==> config.mk <==
export PLATFORM = asap7
export DESIGN_NAME = logic_gate_tester
export DESIGN_NICKNAME = d
export VERILOG_FILES = /design/src/rtl/logic_gate_tester.sv
export SDC_FILE = /design/constraint.sdc
export NUM_CORES = 1
export LEC_CHECK = 0
export BUFFER_PORTS_ARGS = -buffer_cell BUFx4_ASAP7_75t_R
export CORE_UTILIZATION = 35
export CORNER = TC
export DETAILED_ROUTE_END_ITERATION = 7
export PLACE_DENSITY = 0.58
export RECOVER_POWER = 25
export REMOVE_ABC_BUFFERS = 1
export SLEW_MARGIN = 15
export SYNTH_ARGS = -nofsm -noshare
export SYNTH_HDL_FRONTEND = slang
export SYNTH_SLANG_ARGS = --single-unit
==> constraint.sdc <==
# times in ps, capacitances in fF
create_clock -name clk -period 240 [get_ports clk]
set_input_delay 12 -clock clk [delete_from_list [all_inputs] [get_ports clk]]
set_output_delay 12 -clock clk [all_outputs]
set_load 2 [all_outputs]
==> src/rtl/logic_gate_tester.sv <==
// Self-checking stimulus/response block for a six-gate unit (OR, AND, NAND, XOR, NOT, NOR).
// Optional macro LOGIC_GATE_TESTER_STOP_ON_FAIL_EN ends the run at the first failing vector.
module logic_gate_tester #(
    parameter int SETTLE_CYCLES = 2
) (
    input  logic       clk,
    input  logic       rst,
    input  logic       start,
    output logic       a,
    output logic       b,
    output logic       c,
    input  logic       yor,
    input  logic       yand,
    input  logic       ynand,
    input  logic       yxor,
    input  logic       ynot,
    input  logic       ynor,
    output logic       busy,
    output logic       done,
    output logic       pass,
    output logic [3:0] err_count,
    output logic [2:0] fail_vec,
    output logic [5:0] fail_mask
);

    localparam int SETTLE_EFF = (SETTLE_CYCLES < 1) ? 1 : SETTLE_CYCLES;
    localparam int CW         = (SETTLE_EFF < 2) ? 1 : $clog2(SETTLE_EFF);
    localparam logic [CW-1:0] CNT_LAST = CW'(SETTLE_EFF - 1);

    typedef enum logic [1:0] {
        IDLE   = 2'd0,
        SETTLE = 2'd1,
        CHECK  = 2'd2,
        DONE   = 2'd3
    } state_t;

    // Reference gate responses, bit order {or, and, nand, xor, not, nor}
    function automatic logic [5:0] gate_expect(input logic ia, input logic ib, input logic ic);
        return {ia | ib, ia & ib, ~(ia & ib), ia ^ ib, ~ic, ~(ia | ib)};
    endfunction

    state_t        state_r, state_s;
    logic [2:0]    vec_r, vec_s;
    logic [CW-1:0] cnt_r, cnt_s;
    logic [2:0]    abc_r, abc_s;
    logic          busy_r, busy_s;
    logic          done_r, done_s;
    logic          pass_r, pass_s;
    logic [3:0]    err_r, err_s;
    logic [2:0]    fvec_r, fvec_s;
    logic [5:0]    fmask_r, fmask_s;
    logic [5:0]    mismatch_s;
    logic          last_s;

    // Compare against values derived from the registered stimulus, not the gate inputs
    assign mismatch_s = gate_expect(abc_r[2], abc_r[1], abc_r[0])
                      ^ {yor, yand, ynand, yxor, ynot, ynor};

    // Next-state and next-output logic
    always_comb begin
        state_s = state_r;
        vec_s   = vec_r;
        cnt_s   = cnt_r;
        abc_s   = abc_r;
        busy_s  = busy_r;
        done_s  = done_r;
        pass_s  = pass_r;
        err_s   = err_r;
        fvec_s  = fvec_r;
        fmask_s = fmask_r;
        last_s  = 1'b0;
        case (state_r)
            IDLE, DONE: begin
                if (start) begin
                    state_s = SETTLE;
                    vec_s   = 3'd0;
                    cnt_s   = CW'(0);
                    abc_s   = 3'd0;
                    busy_s  = 1'b1;
                    done_s  = 1'b0;
                    pass_s  = 1'b0;
                    err_s   = 4'd0;
                    fvec_s  = 3'd0;
                    fmask_s = 6'd0;
                end else if (state_r == IDLE) begin
                    pass_s  = 1'b0;
                    err_s   = 4'd0;
                    fvec_s  = 3'd0;
                    fmask_s = 6'd0;
                end else begin
                    done_s  = 1'b1;
                end
            end
            SETTLE: begin
                abc_s = vec_r;
                if (cnt_r == CNT_LAST) begin
                    state_s = CHECK;
                    cnt_s   = CW'(0);
                end else begin
                    cnt_s   = cnt_r + CW'(1);
                end
            end
            CHECK: begin
                if (|mismatch_s) begin
                    err_s = err_r + 4'd1;
                    if (err_r == 4'd0) begin
                        fvec_s  = vec_r;
                        fmask_s = mismatch_s;
                    end else begin
                        fvec_s  = fvec_r;
                    end
                end else begin
                    err_s = err_r;
                end
`ifdef LOGIC_GATE_TESTER_STOP_ON_FAIL_EN
                last_s = (vec_r == 3'd7) || (|mismatch_s);
`else
                last_s = (vec_r == 3'd7);
`endif
                if (last_s) begin
                    state_s = DONE;
                    busy_s  = 1'b0;
                    done_s  = 1'b1;
                    pass_s  = (err_s == 4'd0);
                    abc_s   = 3'd0;
                end else begin
                    state_s = SETTLE;
                    vec_s   = vec_r + 3'd1;
                    cnt_s   = CW'(0);
                    abc_s   = vec_r + 3'd1;
                end
            end
            default: begin
                state_s = IDLE;
                vec_s   = 3'd0;
                cnt_s   = CW'(0);
                abc_s   = 3'd0;
                busy_s  = 1'b0;
                done_s  = 1'b0;
                pass_s  = 1'b0;
                err_s   = 4'd0;
                fvec_s  = 3'd0;
                fmask_s = 6'd0;
            end
        endcase
    end

    // State and output registers with synchronous reset
    always_ff @(posedge clk) begin
        if (rst) begin
            state_r <= IDLE;
            vec_r   <= 3'd0;
            cnt_r   <= CW'(0);
            abc_r   <= 3'd0;
            busy_r  <= 1'b0;
            done_r  <= 1'b0;
            pass_r  <= 1'b0;
            err_r   <= 4'd0;
            fvec_r  <= 3'd0;
            fmask_r <= 6'd0;
        end else begin
            state_r <= state_s;
            vec_r   <= vec_s;
            cnt_r   <= cnt_s;
            abc_r   <= abc_s;
            busy_r  <= busy_s;
            done_r  <= done_s;
            pass_r  <= pass_s;
            err_r   <= err_s;
            fvec_r  <= fvec_s;
            fmask_r <= fmask_s;
        end
    end

    assign a         = abc_r[2];
    assign b         = abc_r[1];
    assign c         = abc_r[0];
    assign busy      = busy_r;
    assign done      = done_r;
    assign pass      = pass_r;
    assign err_count = err_r;
    assign fail_vec  = fvec_r;
    assign fail_mask = fmask_r;

endmodule

Word level (Yosys, flattened, before mapping):

Cells that the tools add are included.

* $add $sub $neg: 3
* $mul: 0
* div/mod/pow operators: 0
* magnitude comparators: 0
* equality and inequality tests: 12
* shift-type cells: 0
* muxes and demuxes: 39
* bitwise operators: 7
* reductions and logical operators: 14

Operators by type and width (number)
* $mux 6: 4
* $mux 3: 7
* $mux 4: 4
* $ne 2x2->1 const B: 6
* $pmux 3 s2: 2
* $pmux 6 s2: 1
* $reduce_and 3->1: 4
* $mux 1: 11
* $pmux 3 s3: 1
* $logic_not 4->1: 2
* $pmux 4 s2: 1
* $mux 2: 3
* $ne 3x3->1 const B: 2
* $pmux 1 s2: 3
* $pmux 2 s3: 1
* $reduce_and 2->1: 3
* $reduce_or 6->1: 1
* $xor 6x6->6: 1
* $add 4x1->4 const B: 1
* $eq 2x2->1 const B: 2
* $reduce_and 4->1: 1
* $add 3x1->3 const B: 1
* $eq 3x3->1 const B: 1
* $not 1->1: 3
* 9 further kinds: 9

* bits in registers: 25
* latch bits: 0
* memory bits (writable): 0
* memory bits (read-only): 0
* input bits: 9
* output and inout bits: 19
* logic and storage cells: 85
* memories kept: 0

Logic depth before layout (Yosys ltp):

Gate-level depths: netlist of the first run.

* word-level depth: 9
* gate-level depth with buffers: 8

Least setup slack after synthesis of the first run:

No wires, ideal clock.

* kind: register to register
* start point: reg abc_r[2]
* end point: reg fmask_r[0], in the netlist fail_mask[0]
* arrival: 252.6 ps
* required time: 218.5 ps
* slack: -34.1 ps
* cell stages (with the launch flop): 9
* cell sequence: DFFHQNx1 -> BUFx6f -> XOR2x1 -> AND3x1 -> OA31x2 -> OA21x2 -> OR4x1 -> BUFx6f -> OAI22x1

* cells in the longest elaborated chain, start to end: 6
* elaborated cells on any way between the ends: 12

Ends and longest elaborated chain
* start: declaration: line 45 `logic [2:0] abc_r, abc_s;`
* start signal: assignment: line 165 `abc_r <= abc_s;`
* $or 1x1->1 / $and 1x1->1 (equally long branches): line 39 `return {ia | ib, ia & ib, ~(ia & ib), ia ^ ib, ~ic, ~(ia | ib)};`
* $not 1->1: line 39
* $xor 6x6->6 *: line 57 `^ {yor, yand, ynand, yxor, ynot, ynor};`
* $reduce_or 6->1 / $mux 6 (equally long branches): line 104, 106
* $ne 2x2->1 (no line) / $mux 6 (equally long branches)
* $reduce_and 4->1 (no line) / $pmux 6 s2 (equally long branches)
* end signal: assignment: line 171 `fmask_r <= fmask_s;`
* end: declaration: line 51 `logic [5:0] fmask_r, fmask_s;`

Mark *: on every way between the ends. The rest lies on a longest branch, timed or not. The select of a mux whose other input is x is not followed.
A chain may end at the register's enable or synchronous reset.

Worst setup path after layout of the first run:

* start point: reg abc_r[2]
* end point: reg pass_r, in the netlist pass

* cells in the longest elaborated chain, start to end: 9
* elaborated cells on any way between the ends: 12

Ends and longest elaborated chain
* $or 1x1->1 / $and 1x1->1 (equally long branches): line 39
* $not 1->1: line 39
* $xor 6x6->6 *: line 57
* $reduce_or 6->1 *: line 104 `if (|mismatch_s) begin`
* $mux 4 *: line 104
* $mux 4 *: line 72 `case (state_r)`
* $logic_not 4->1 *: line 124 `pass_s = (err_s == 4'd0);`
* $mux 1 *: line 120 `if (last_s) begin`
* $pmux 1 s2 *: line 72
* end signal: assignment: line 168 `pass_r <= pass_s;`
* end: declaration: line 48 `logic pass_r, pass_s;`

Marked as above.

==> PnR_summary.wiki, run 1 <==
{| class="wikitable"
! Metric !! Value
|-
| Outcome || finished, violations left
|-
| Failing checks || setup timing
|-
| Length of routed M3 wiring || 204 um
|-
| Cell variety after synth || 28
|-
| Total count of max-transition violations in the final report || 0
|-
| Inserted Clock Buffers || 3
|-
| Highest metal layer with signal wires || M5
|-
| TritonRoute pass-1 iters || 3
|-
| Setup slack on the worst flop-to-flop path || -37 ps
|-
| Peak clock frequency supported by timing || approximately 3600 MHz
|-
| Gp weighted congestion || around 0.51
|-
| Fin Setup TNS || -439 ps
|-
| Length of routed M4 wiring || 22 um
|-
| Seq/Total Area, Yosys || approximately a third
|-
| Sum of overflow across all layers after global routing || 0
|-
| Leakage dissipation || 30.6 nW
|-
| Vias per std cell || 5.87
|-
| Floorplan die height || 9.96 um
|-
| Worst-path cell with the longest stage delay || DFFHQNx1_ASAP7_75t_R
|-
| Worst hold path class || in -> reg
|-
| Period Utilization, post-route || 115%
|-
| Layout Nets || 245
|-
| Setup repair after global routing missed its margin || yes
|-
| Synth cell count leaders || INVx1_ASAP7_75t_R (32), DFFHQNx1_ASAP7_75t_R (25), OA21x2_ASAP7_75t_R (13)
|-
| Final Setup Violations || 14
|-
| Cell type with the highest aggregate area in the netlist || DFFHQNx1_ASAP7_75t_R
|-
| Top-count cell post-synth || INVx1_ASAP7_75t_R
|-
| Fraction of final layout cells sized beyond drive strength 1 || 43.8%
|-
| Total Routed Length || 428 um
|-
| Area of the die || 99.2 sq um
|-
| Final critical-path setup slack || -37.0 ps
|-
| CP arrival || 317 ps
|-
| Mean routed wirelength per cell || 1.46 um
|-
| Buffers from clock root to sink, at most || 2
|-
| Avg Inst Size Synth || 0.121 sq um
|-
| I/O Buffers || 27
|-
| Worst IR drop on VDD || ~2.0 mV
|-
| Vias post-DR || roughly 1,700
|-
| Leading post-synthesis cells by cell area || DFFHQNx1_ASAP7_75t_R (33%), INVx1_ASAP7_75t_R (6.3%), OA21x2_ASAP7_75t_R (6.0%)
|-
| CTS H-Tree Depth || 1
|-
| Number of design rule violations left after detail routing || 0
|-
| Placement Rows || 29
|-
| Tot GR Track Use || 5.45%
|-
| Crit path largest cell delay || 61 ps
|-
| Via count of the first global-routing pass || approximately 1,600
|-
| Largest net degree at the start of global routing || 14
|-
| TritonCTS clock tree || done
|-
| M2 layer wirelength in the final routing || 185 um
|-
| Remaining antenna violation count after routing || 0
|-
| First-pass GRT wire length || 703 um
|-
| Clock transition time at the flip-flop clock pins of the worst setup and hold paths || roughly 43 ps
|-
| Setup crit end kind || register
|-
| Worst setup path category || reg -> reg
|-
| Final cell count without fillers || around 290
|-
| Number of clock sinks || 25
|-
| Highest fanout seen on the critical path || 8
|-
| Area growth, synth to finish || 30.6%
|-
| Fraction of registers with async set/reset || 0%
|-
| Fin. Hold Viols || 0
|-
| Latest clock arrival within the worst-skew pair || 50 ps
|-
| Antenna fix cells || 0
|-
| Flip-flop and latch count after synthesis || 25
|-
| Most common flop cell mapped by yosys || DFFHQNx1_ASAP7_75t_R
|-
| Crit start category || register
|-
| Critical-path cell list || BUFx6f -> XOR2x1 -> AND3x1 -> OA31x2 -> OA21x2 -> BUFx6f -> AND3x1 -> OA31x2
|-
| Number of ports placed on the die boundary || 28
|-
| Final Skew || between 4 and 5 ps
|-
| Summed instance area of the synthesized netlist || 22.2 sq um
|-
| PD cells || around 8300 nW/um^2
|-
| Least-Margin Pin Slew || 58.2 ps
|-
| FILL cells || 348
|-
| Effective utilization at floorplan || 35.9%
|-
| Iteration-0 DRC count of the detailed router || 39
|-
| Shortest clock period the worst path allows after layout || roughly 280 ps
|-
| Required time of the critical path || 280 ps
|-
| Instance count of the mapped netlist || around 180
|-
| Area share of the largest cell type after synthesis || 32.9%
|-
| # placed instances || between 200 and 300
|-
| Core area || 61.7 sq um
|-
| Die Span X || around 10 um
|-
| Reported max-cap violation count || 0
|-
| Synthesis warning total || 1
|-
| Estimated wirelength of the detail-placed design || 334 um
|-
| Rel. slew slack || just over 80%
|-
| Clock Root Buffer || BUFx2_ASAP7_75t_R
|}
==> critical path: cells and delay by family (launching register included) <==
family | cells | cell delay [ps]
AO/OA/AOI/OAI | 3 | 83
flip-flops | 1 | 61
AND/OR/NAND/NOR | 2 | 55
buffers and inverters | 2 | 42
XOR/XNOR | 1 | 24
==> cells by family (layout without fill, tap and decap cells) <==
kind of cell,Yosys count,after routing,synth area share (%)
buffers and inverters,45,97,11.4
and+or+nand+nor,51,51,20.9
xor gates and xnor gates,8,8,5.85
AOI/OAI and AO/OA,54,54,29.0
DFF,25,25,32.9
==> placed cells by master (no fill, tap or decap), drive strengths merged <==
master	count
OR4	2
OA21	13
AND4	4
OAI22	9
AND2	5
AND5	1
OA31	2
NOR2	11
AO21	12
AND3	11
OAI21	1
BUF	63
NAND2	5
OA211	10
AOI21	2
DFFHQN	25
XOR2	2
AOI211	2
XNOR2	6
INV	34
OR3	12
AO221	3
==> what timing repair did <==
| item | 4_1_cts | 5_1_grt |
|---|---|---|
| pin swaps | 5 | 2 |
| hold endpoints to repair | 11 | 0 |
| hold buffers | 3 | 0 |
| gates resized for setup | 0 | 0 |
| setup buffers | 3 | 1 |
| setup endpoints to repair | 14 | 14 |
| gates cloned | 0 | 0 |
==> final cells by class <==
class / count / area (sq um) / area share, %
multi-input combinational: 113 / 12.4 / 42.7
timing repair buffer: 59 / 5.80 / 20.0
clock buffer: 4 / 0.292 / 1.01
sequential: 25 / 7.29 / 25.2
inverter: 34 / 1.52 / 5.24
tap: 58 / 1.69 / 5.84
==> per-stage QoR <==
step,hold WS [ps],instance area [sq um],worst slack [ps],util [%],power [mW]
floorplan,6.71,21.2,-64.2,-,0.169
global placement,47.5,28.1,-36.5,45.5,0.190
detailed placement,47.3,28.1,-37.7,45.5,0.190
CTS,2.41,28.9,-37.1,46.8,0.242
global route,5.18,29.0,-46.3,46.9,0.247
finish,4.07,29.0,-37.0,46.9,0.241
==> registers in the layout (all words and copies together), names as in the netlist <==
register / count
pass: 1
cnt_r: 1
vec_r: 3
state_r: 2
done: 1
abc_r: 3
fail_vec: 3
err_count: 4
fail_mask: 6
busy: 1
==> routing by layer <==
metal / vias up / GRT usage, %
M1: 727 / -
M4: 20 / 1.32
M6: 0 / 0
M2: 910 / 12.8
M3: 62 / 10.3
M5: 0 / 2.11
M7: - / 0
==> worst paths after layout <==
check | end | cells past startpoint | from
setup reg to reg | pass | 8 | abc_r[2]
hold / removal | err_count[3] | 3 | rst
setup / recovery | pass | 8 | abc_r[2]
hold reg to reg | fail_mask[1] | 1 | fail_mask[1]
==> report_power, final <==
part           leakage [nW]  switching [mW]  internal (mW)
Clock                 0.273          0.0375         0.0171
Combinational          24.9          0.0271         0.0304
Sequential             5.50         0.00272          0.127
Total                  30.6          0.0673          0.174
Note: power is estimated with default switching activity, not from simulation.
==> inputs of run 2 (changes only) <==
--- a/config.mk
+++ b/config.mk
@@ -5,13 +5,13 @@
 export SDC_FILE = /design/constraint.sdc
 export NUM_CORES = 1
 export LEC_CHECK = 0
+export ABC_CLOCK_PERIOD_IN_PS = 240
 export BUFFER_PORTS_ARGS = -buffer_cell BUFx4_ASAP7_75t_R
 export CORE_UTILIZATION = 35
 export CORNER = TC
 export DETAILED_ROUTE_END_ITERATION = 7
 export PLACE_DENSITY = 0.58
 export RECOVER_POWER = 25
-export REMOVE_ABC_BUFFERS = 1
 export SLEW_MARGIN = 15
 export SYNTH_ARGS = -nofsm -noshare
 export SYNTH_HDL_FRONTEND = slang
==> run 2 against run 1 <==
Net effect: the run still ends with setup timing unresolved; critical path depth is the same; via count grew 3.0%; first-iteration DRC count is the same; power grew 6.5%; fmax is essentially flat; register-to-register slack is essentially flat.
==> PnR_summary.wiki, run 2 (same netlist as run 1, synthesis figures left out) <==
{| class="wikitable"
! Metric !! Value
|-
| Clock Root Buffer || BUFx2_ASAP7_75t_R
|-
| Gp weighted congestion || 0.522
|-
| Worst IR drop on VDD || 2.59 mV
|-
| Tot GR Track Use || 5.58%
|-
| Highest fanout seen on the critical path || 9
|-
| Mean routed wirelength per cell || 1.53 um
|-
| Floorplan die height || 9.96 um
|-
| Clock transition time at the flip-flop clock pins of the worst setup and hold paths || 46 ps
|-
| Most used cells in the layout excluding fill and tap cells || INVx1_ASAP7_75t_R (31), BUFx4_ASAP7_75t_R (27), BUFx3_ASAP7_75t_R (26)
|-
| Worst-path cell with the longest stage delay || DFFHQNx1_ASAP7_75t_R
|-
| Rel. slew slack || 83.3%
|-
| Failing checks || setup timing
|-
| Antenna fix cells || 0
|-
| Buffers from clock root to sink, at most || 2
|-
| CTS H-Tree Depth || 1
|-
| Setup crit end kind || register
|-
| Max reg flops || 6
|-
| Fin Setup TNS || -455 ps
|-
| Outcome || finished, violations left
|-
| First-pass GRT wire length || 721 um
|-
| Area of the die || 99.2 sq um
|-
| Number of cells on the worst hold path || 3
|-
| Die Span X || between 9 and 10 um
|-
| Most common cell after layout, fill and taps aside || INVx1_ASAP7_75t_R
|-
| Required time of the critical path || approximately 280 ps
|-
| Worst setup path category || reg -> reg
|-
| Synthesized Nets || 192
|-
| Number of design rule violations left after detail routing || 0
|-
| Final std cell area, no fill || 29.3 sq um
|-
| Setup repair after global routing missed its margin || yes
|-
| Latest clock arrival within the worst-skew pair || around 50 ps
|-
| Crit start category || register
|-
| PD cells || 8770 nW/um^2
|-
| Inserted Clock Buffers || 3
|-
| Total count of max-transition violations in the final report || 0
|-
| Final Skew || 2.67 ps
|-
| Vias post-DR || 1,771
|-
| Sum of overflow across all layers after global routing || 0
|-
| TritonCTS clock tree || done
|-
| Vias per std cell || roughly 6.0
|-
| Reported max-cap violation count || 0
|-
| Number of clock sinks || 25
|-
| CP arrival || about 310 ps
|-
| Shortest clock period the worst path allows after layout || 277 ps
|-
| Worst hold path class || in -> reg
|-
| Layout Nets || 246
|-
| Remaining antenna violation count after routing || 0
|-
| Largest net degree at the start of global routing || 15
|-
| Period Utilization, post-route || 115%
|-
| TritonRoute pass-1 iters || 4
|-
| Effective utilization at floorplan || between 30% and 40%
|-
| Area growth, synth to finish || 32.2%
|-
| Via count of the first global-routing pass || 1,650
|-
| Estimated wirelength of the detail-placed design || between 300 and 400 um
|-
| Worst Reg-to-Reg Cells || 8
|-
| Peak clock frequency supported by timing || between 3000 and 4000 MHz
|-
| Most frequent cell on the critical path || BUFx6f_ASAP7_75t_R
|-
| Crit path largest cell delay || 60 ps
|-
| Fraction of final layout cells sized beyond drive strength 1 || ~45%
|-
| Number of ports placed on the die boundary || 28
|-
| Iteration-0 DRC count of the detailed router || 39
|-
| Total Routed Length || roughly 450 um
|-
| Core area || 61.7 sq um
|-
| Post-Place Cell Area || 28.1 sq um
|-
| Final critical-path setup slack || -36.7 ps
|-
| Fin. Hold Viols || 0
|-
| Leakage dissipation || 31.0 nW
|-
| Placement Rows || 29
|-
| Final Setup Violations || 14
|-
| I/O Buffers || 27
|-
| Least-Margin Pin Slew || ~54 ps
|-
| Critical-path cell list || BUFx6f -> XOR2x1 -> AND3x1 -> OA31x2 -> OA21x2 -> OR4x1 -> BUFx6f -> OAI22x1
|}
-- run 2: layer usage --
layer	global-route usage, %	routed length, um	vias to the layer above
M6	0	0	0
M4	2.07	32	21
M3	11.4	219	76
M1	-	-	728
M5	1.51	16	0
M2	12.0	181	946
M7	0	0	-
-- run 2: worst paths after layout --
path / start / slack [ps] / to
hold / removal: rst / 2 / err_count[1]
setup / recovery: abc_r[2] / -37 / fail_vec[1]
setup reg to reg: abc_r[2] / -37 / fail_vec[1]
hold reg to reg: fail_mask[1] / 50 / fail_mask[1]
-- run 2: through the flow --
stage | hold WS [ps] | std cells | setup slack, ps | utilization, % | power, mW
final | 1.97 | 294 | -36.7 | 47.5 | 0.257
after global routing | 2.76 | 294 | -42.9 | 47.5 | 0.263
after CTS | 2.23 | 290 | -38.7 | 46.5 | 0.256
after detailed placement | 49.4 | 283 | -34.7 | 45.5 | 0.191
after global placement | 49.5 | 283 | -33.0 | 45.5 | 0.191
after floorplan | 30.2 | 183 | -29.2 | - | 0.175
-- run 2: critical path, delay by kind of cell (launching register included) --
family          cells  cell delay, ps
buf+inv             2              51
simple gates        2              57
compound gates      3              66
xor+xnor            1              27
flops               1              60
-- run 2: final cells by class --
cell class / instances / area (sq um)
repair buffers: 60 / 5.83
flip-flops and latches: 25 / 7.30
inverters: 34 / 1.53
fillers: 374 / 32.4
multi-input cells: 113 / 12.5
well taps: 58 / 1.69
clock buffers: 4 / 0.423
-- run 2: what timing repair did --
| item | 4_1_cts | 5_1_grt |
|---|---|---|
| hold endpoints to repair | 11 | 0 |
| hold buffers | 3 | 0 |
| setup buffers | 0 | 4 |
| setup endpoints to repair | 14 | 16 |
| resized for setup | 0 | 2 |
| pin swaps | 1 | 4 |
-- run 2: power breakdown --
| part | total, mW | switching (mW) | internal [mW] |
|---|---|---|---|
| clock network | 0.0690 | 0.0386 | 0.0304 |
| logic | 0.0592 | 0.0280 | 0.0312 |
| registers | 0.129 | 0.00220 | 0.127 |
==> inputs of run 3 (changes only) <==
--- a/config.mk
+++ b/config.mk
@@ -7,6 +7,7 @@
 export LEC_CHECK = 0
 export ABC_CLOCK_PERIOD_IN_PS = 240
 export BUFFER_PORTS_ARGS = -buffer_cell BUFx4_ASAP7_75t_R
+export CORE_MARGIN = 3
 export CORE_UTILIZATION = 35
 export CORNER = TC
 export DETAILED_ROUTE_END_ITERATION = 7
@@ -16,3 +17,4 @@
 export SYNTH_ARGS = -nofsm -noshare
 export SYNTH_HDL_FRONTEND = slang
 export SYNTH_SLANG_ARGS = --single-unit
+export TNS_END_PERCENT = 1
==> run 3 against run 2 <==
Net effect: worst setup slack worse by 4.0 ps; clock skew is 1.9 ps higher; non-clock buffer count is 1 lower; the flow still finishes with violations (setup timing); sequential power hardly changed; sequential cell count stayed put.
==> PnR_summary.wiki, run 3 (same netlist as run 1, synthesis figures left out) <==
{| class="wikitable"
! Metric !! Value
|-
| Sum of overflow across all layers after global routing || 0
|-
| Required time of the critical path || 276 ps
|-
| Iteration-0 DRC count of the detailed router || 73
|-
| Clock Root Buffer || BUFx2_ASAP7_75t_R
|-
| TritonCTS clock tree || done
|-
| Fraction of final layout cells sized beyond drive strength 1 || between 40 and 50%
|-
| Final cell count without fillers || 291
|-
| M2 layer wirelength in the final routing || 204 um
|-
| Floorplan die height || 14.0 um
|-
| Effective utilization at floorplan || 37.2%
|-
| Failing checks || setup timing
|-
| Crit start category || register
|-
| Tot GR Track Use || slightly below 3%
|-
| Placement Rows || 28
|-
| TritonRoute pass-1 iters || 2
|-
| Outcome || finished, violations left
|-
| Switching portion of total power || 26.7%
|-
| Length of routed M4 wiring || just over 30 um
|-
| Number of design rule violations left after detail routing || 0
|-
| Remaining antenna violation count after routing || 0
|-
| Clock share of power || 27.1%
|-
| Most common cell after layout, fill and taps aside || INVx1_ASAP7_75t_R
|-
| Worst IR drop on VDD || ~2.5 mV
|-
| Combinational power share || 22.3%
|-
| CP arrival || ~320 ps
|-
| Least-Margin Pin Slew || between 50 and 60 ps
|-
| Via count of the first global-routing pass || 1,605
|-
| Largest net degree at the start of global routing || 15
|-
| Leakage dissipation || 31.1 nW
|-
| Fin. Hold Viols || 0
|-
| Total Routed Length || 483 um
|-
| Buffers from clock root to sink, at most || 2
|-
| Antenna fix cells || 0
|-
| Core area || a little under 60 sq um
|-
| Peak clock frequency supported by timing || 3560 MHz
|-
| Setup crit end kind || register
|-
| Synthesized Nets || 192
|-
| Worst setup path category || reg -> reg
|-
| Shortest clock period the worst path allows after layout || 281 ps
|-
| Worst hold slack after final layout || 2.43 ps
|-
| Vias per std cell || 5.95
|-
| Final critical-path setup slack || -40.7 ps
|-
| Internal power || 0.187 mW
|-
| Final Skew || 4.57 ps
|-
| Gp weighted congestion || 0.526
|-
| Vias post-DR || about 1,700
|-
| Worst hold path class || in -> reg
|-
| Length of routed M3 wiring || 224 um
|-
| Setup repair after global routing missed its margin || yes
|-
| Area of the die || between 150 and 200 sq um
|-
| Mean routed wirelength per cell || 1.66 um
|-
| Rel. slew slack || 82.3%
|-
| Number of ports placed on the die boundary || 28
|-
| Estimated wirelength of the detail-placed design || 389 um
|-
| I/O Buffers || 27
|-
| CTS H-Tree Depth || 1
|-
| P_sw || 0.0681 mW
|-
| Max reg flops || 6
|-
| Layout Nets || 245
|-
| Post-placement setup slack || -37.6 ps
|-
| Part of the total power dissipated in sequential elements || between 50% and 60%
|-
| Most used cells in the layout excluding fill and tap cells || INVx1_ASAP7_75t_R (32), BUFx4_ASAP7_75t_R (27), DFFHQNx1_ASAP7_75t_R (25)
|-
| Clock transition time at the flip-flop clock pins of the worst setup and hold paths || 44 ps
|-
| Final Setup Violations || 14
|-
| Latest clock arrival within the worst-skew pair || ~50 ps
|-
| PD cells || 8730 nW/um^2
|-
| Area growth, synth to finish || 31.7%
|-
| Inserted Clock Buffers || 3
|-
| First-pass GRT wire length || 767 um
|-
| Highest fanout seen on the critical path || 9
|-
| # placed instances || 282
|-
| Post-layout total power || 0.255 mW
|-
| Die Span X || 14.0 um
|-
| Number of clock sinks || 25
|-
| Period Utilization, post-route || 117%
|-
| Total count of max-transition violations in the final report || 0
|-
| Reported max-cap violation count || 0
|}
==> run 3: changes by cell type in the layout (fill, tap and decap cells not counted), sizes merged <==
cell,before,now
BUF,64,63
==> run 3: through the flow <==
step | utilization (%) | cell area, sq um | setup TNS (ps)
after floorplan | - | 22.2 | -318
after global placement | 47.2 | 28.2 | -413
after detailed placement | 47.2 | 28.2 | -459
after CTS | 48.5 | 28.9 | -503
after global routing | 49.0 | 29.2 | -595
final | 49.0 | 29.2 | -509
==> run 3: path summary, 6_finish.rpt <==
| path | from | to | slack (ps) | cells past startpoint |
|---|---|---|---|---|
| hold / removal | rst | vec_r[0] | 2 | 3 |
| setup / recovery | abc_r[2] | fail_mask[4] | -41 | 8 |
| setup reg to reg | abc_r[2] | fail_mask[4] | -41 | 8 |
| hold reg to reg | fail_mask[0] | fail_mask[0] | 50 | 1 |
==> run 3: per-layer routing <==
metal  part of all wire (%)  global-route usage [%]
M5                      4.6                   0.883
M3                       46                    5.59
M2                       42                    6.80
M4                      6.4                    1.15
M7                        0                       0
M6                        0                       0
==> run 3: worst max-delay path, stage by stage, from the launching register on <==
cell	delay, ps
DFFHQNx1_ASAP7_75t_R	65
BUFx3_ASAP7_75t_R	26
XOR2x1_ASAP7_75t_R	25
AND3x1_ASAP7_75t_R	19
OA31x2_ASAP7_75t_R	28
OA21x2_ASAP7_75t_R	24
OR4x1_ASAP7_75t_R	37
BUFx6f_ASAP7_75t_R	25
OAI22x1_ASAP7_75t_R	15
==> run 3: power groups by stage <==
stage | Clock [mW] | Sequential [mW] | Combinational, mW
finish | 0.0690 | 0.129 | 0.0567
global route | 0.0728 | 0.129 | 0.0597
CTS | 0.0702 | 0.129 | 0.0570
detailed placement | 0 | 0.135 | 0.0559
global placement | 0 | 0.135 | 0.0559
floorplan | 0 | 0.134 | 0.0405
==> run 3: area by class of cell <==
class / instances / area, sq um
multi-input cells: 113 / 12.5
inverters: 34 / 1.52
flip-flops and latches: 25 / 7.29
well taps: 56 / 1.63
fillers: 330 / 30.4
repair buffers: 59 / 5.80
clock buffers: 4 / 0.423
==> run 3: timing repair <==
item,in CTS,in global routing
hold buffers,3,0
setup buffers,1,1
setup endpoints to repair,14,14
hold endpoints to repair,11,0
pin swaps,1,4
resized for setup,0,1
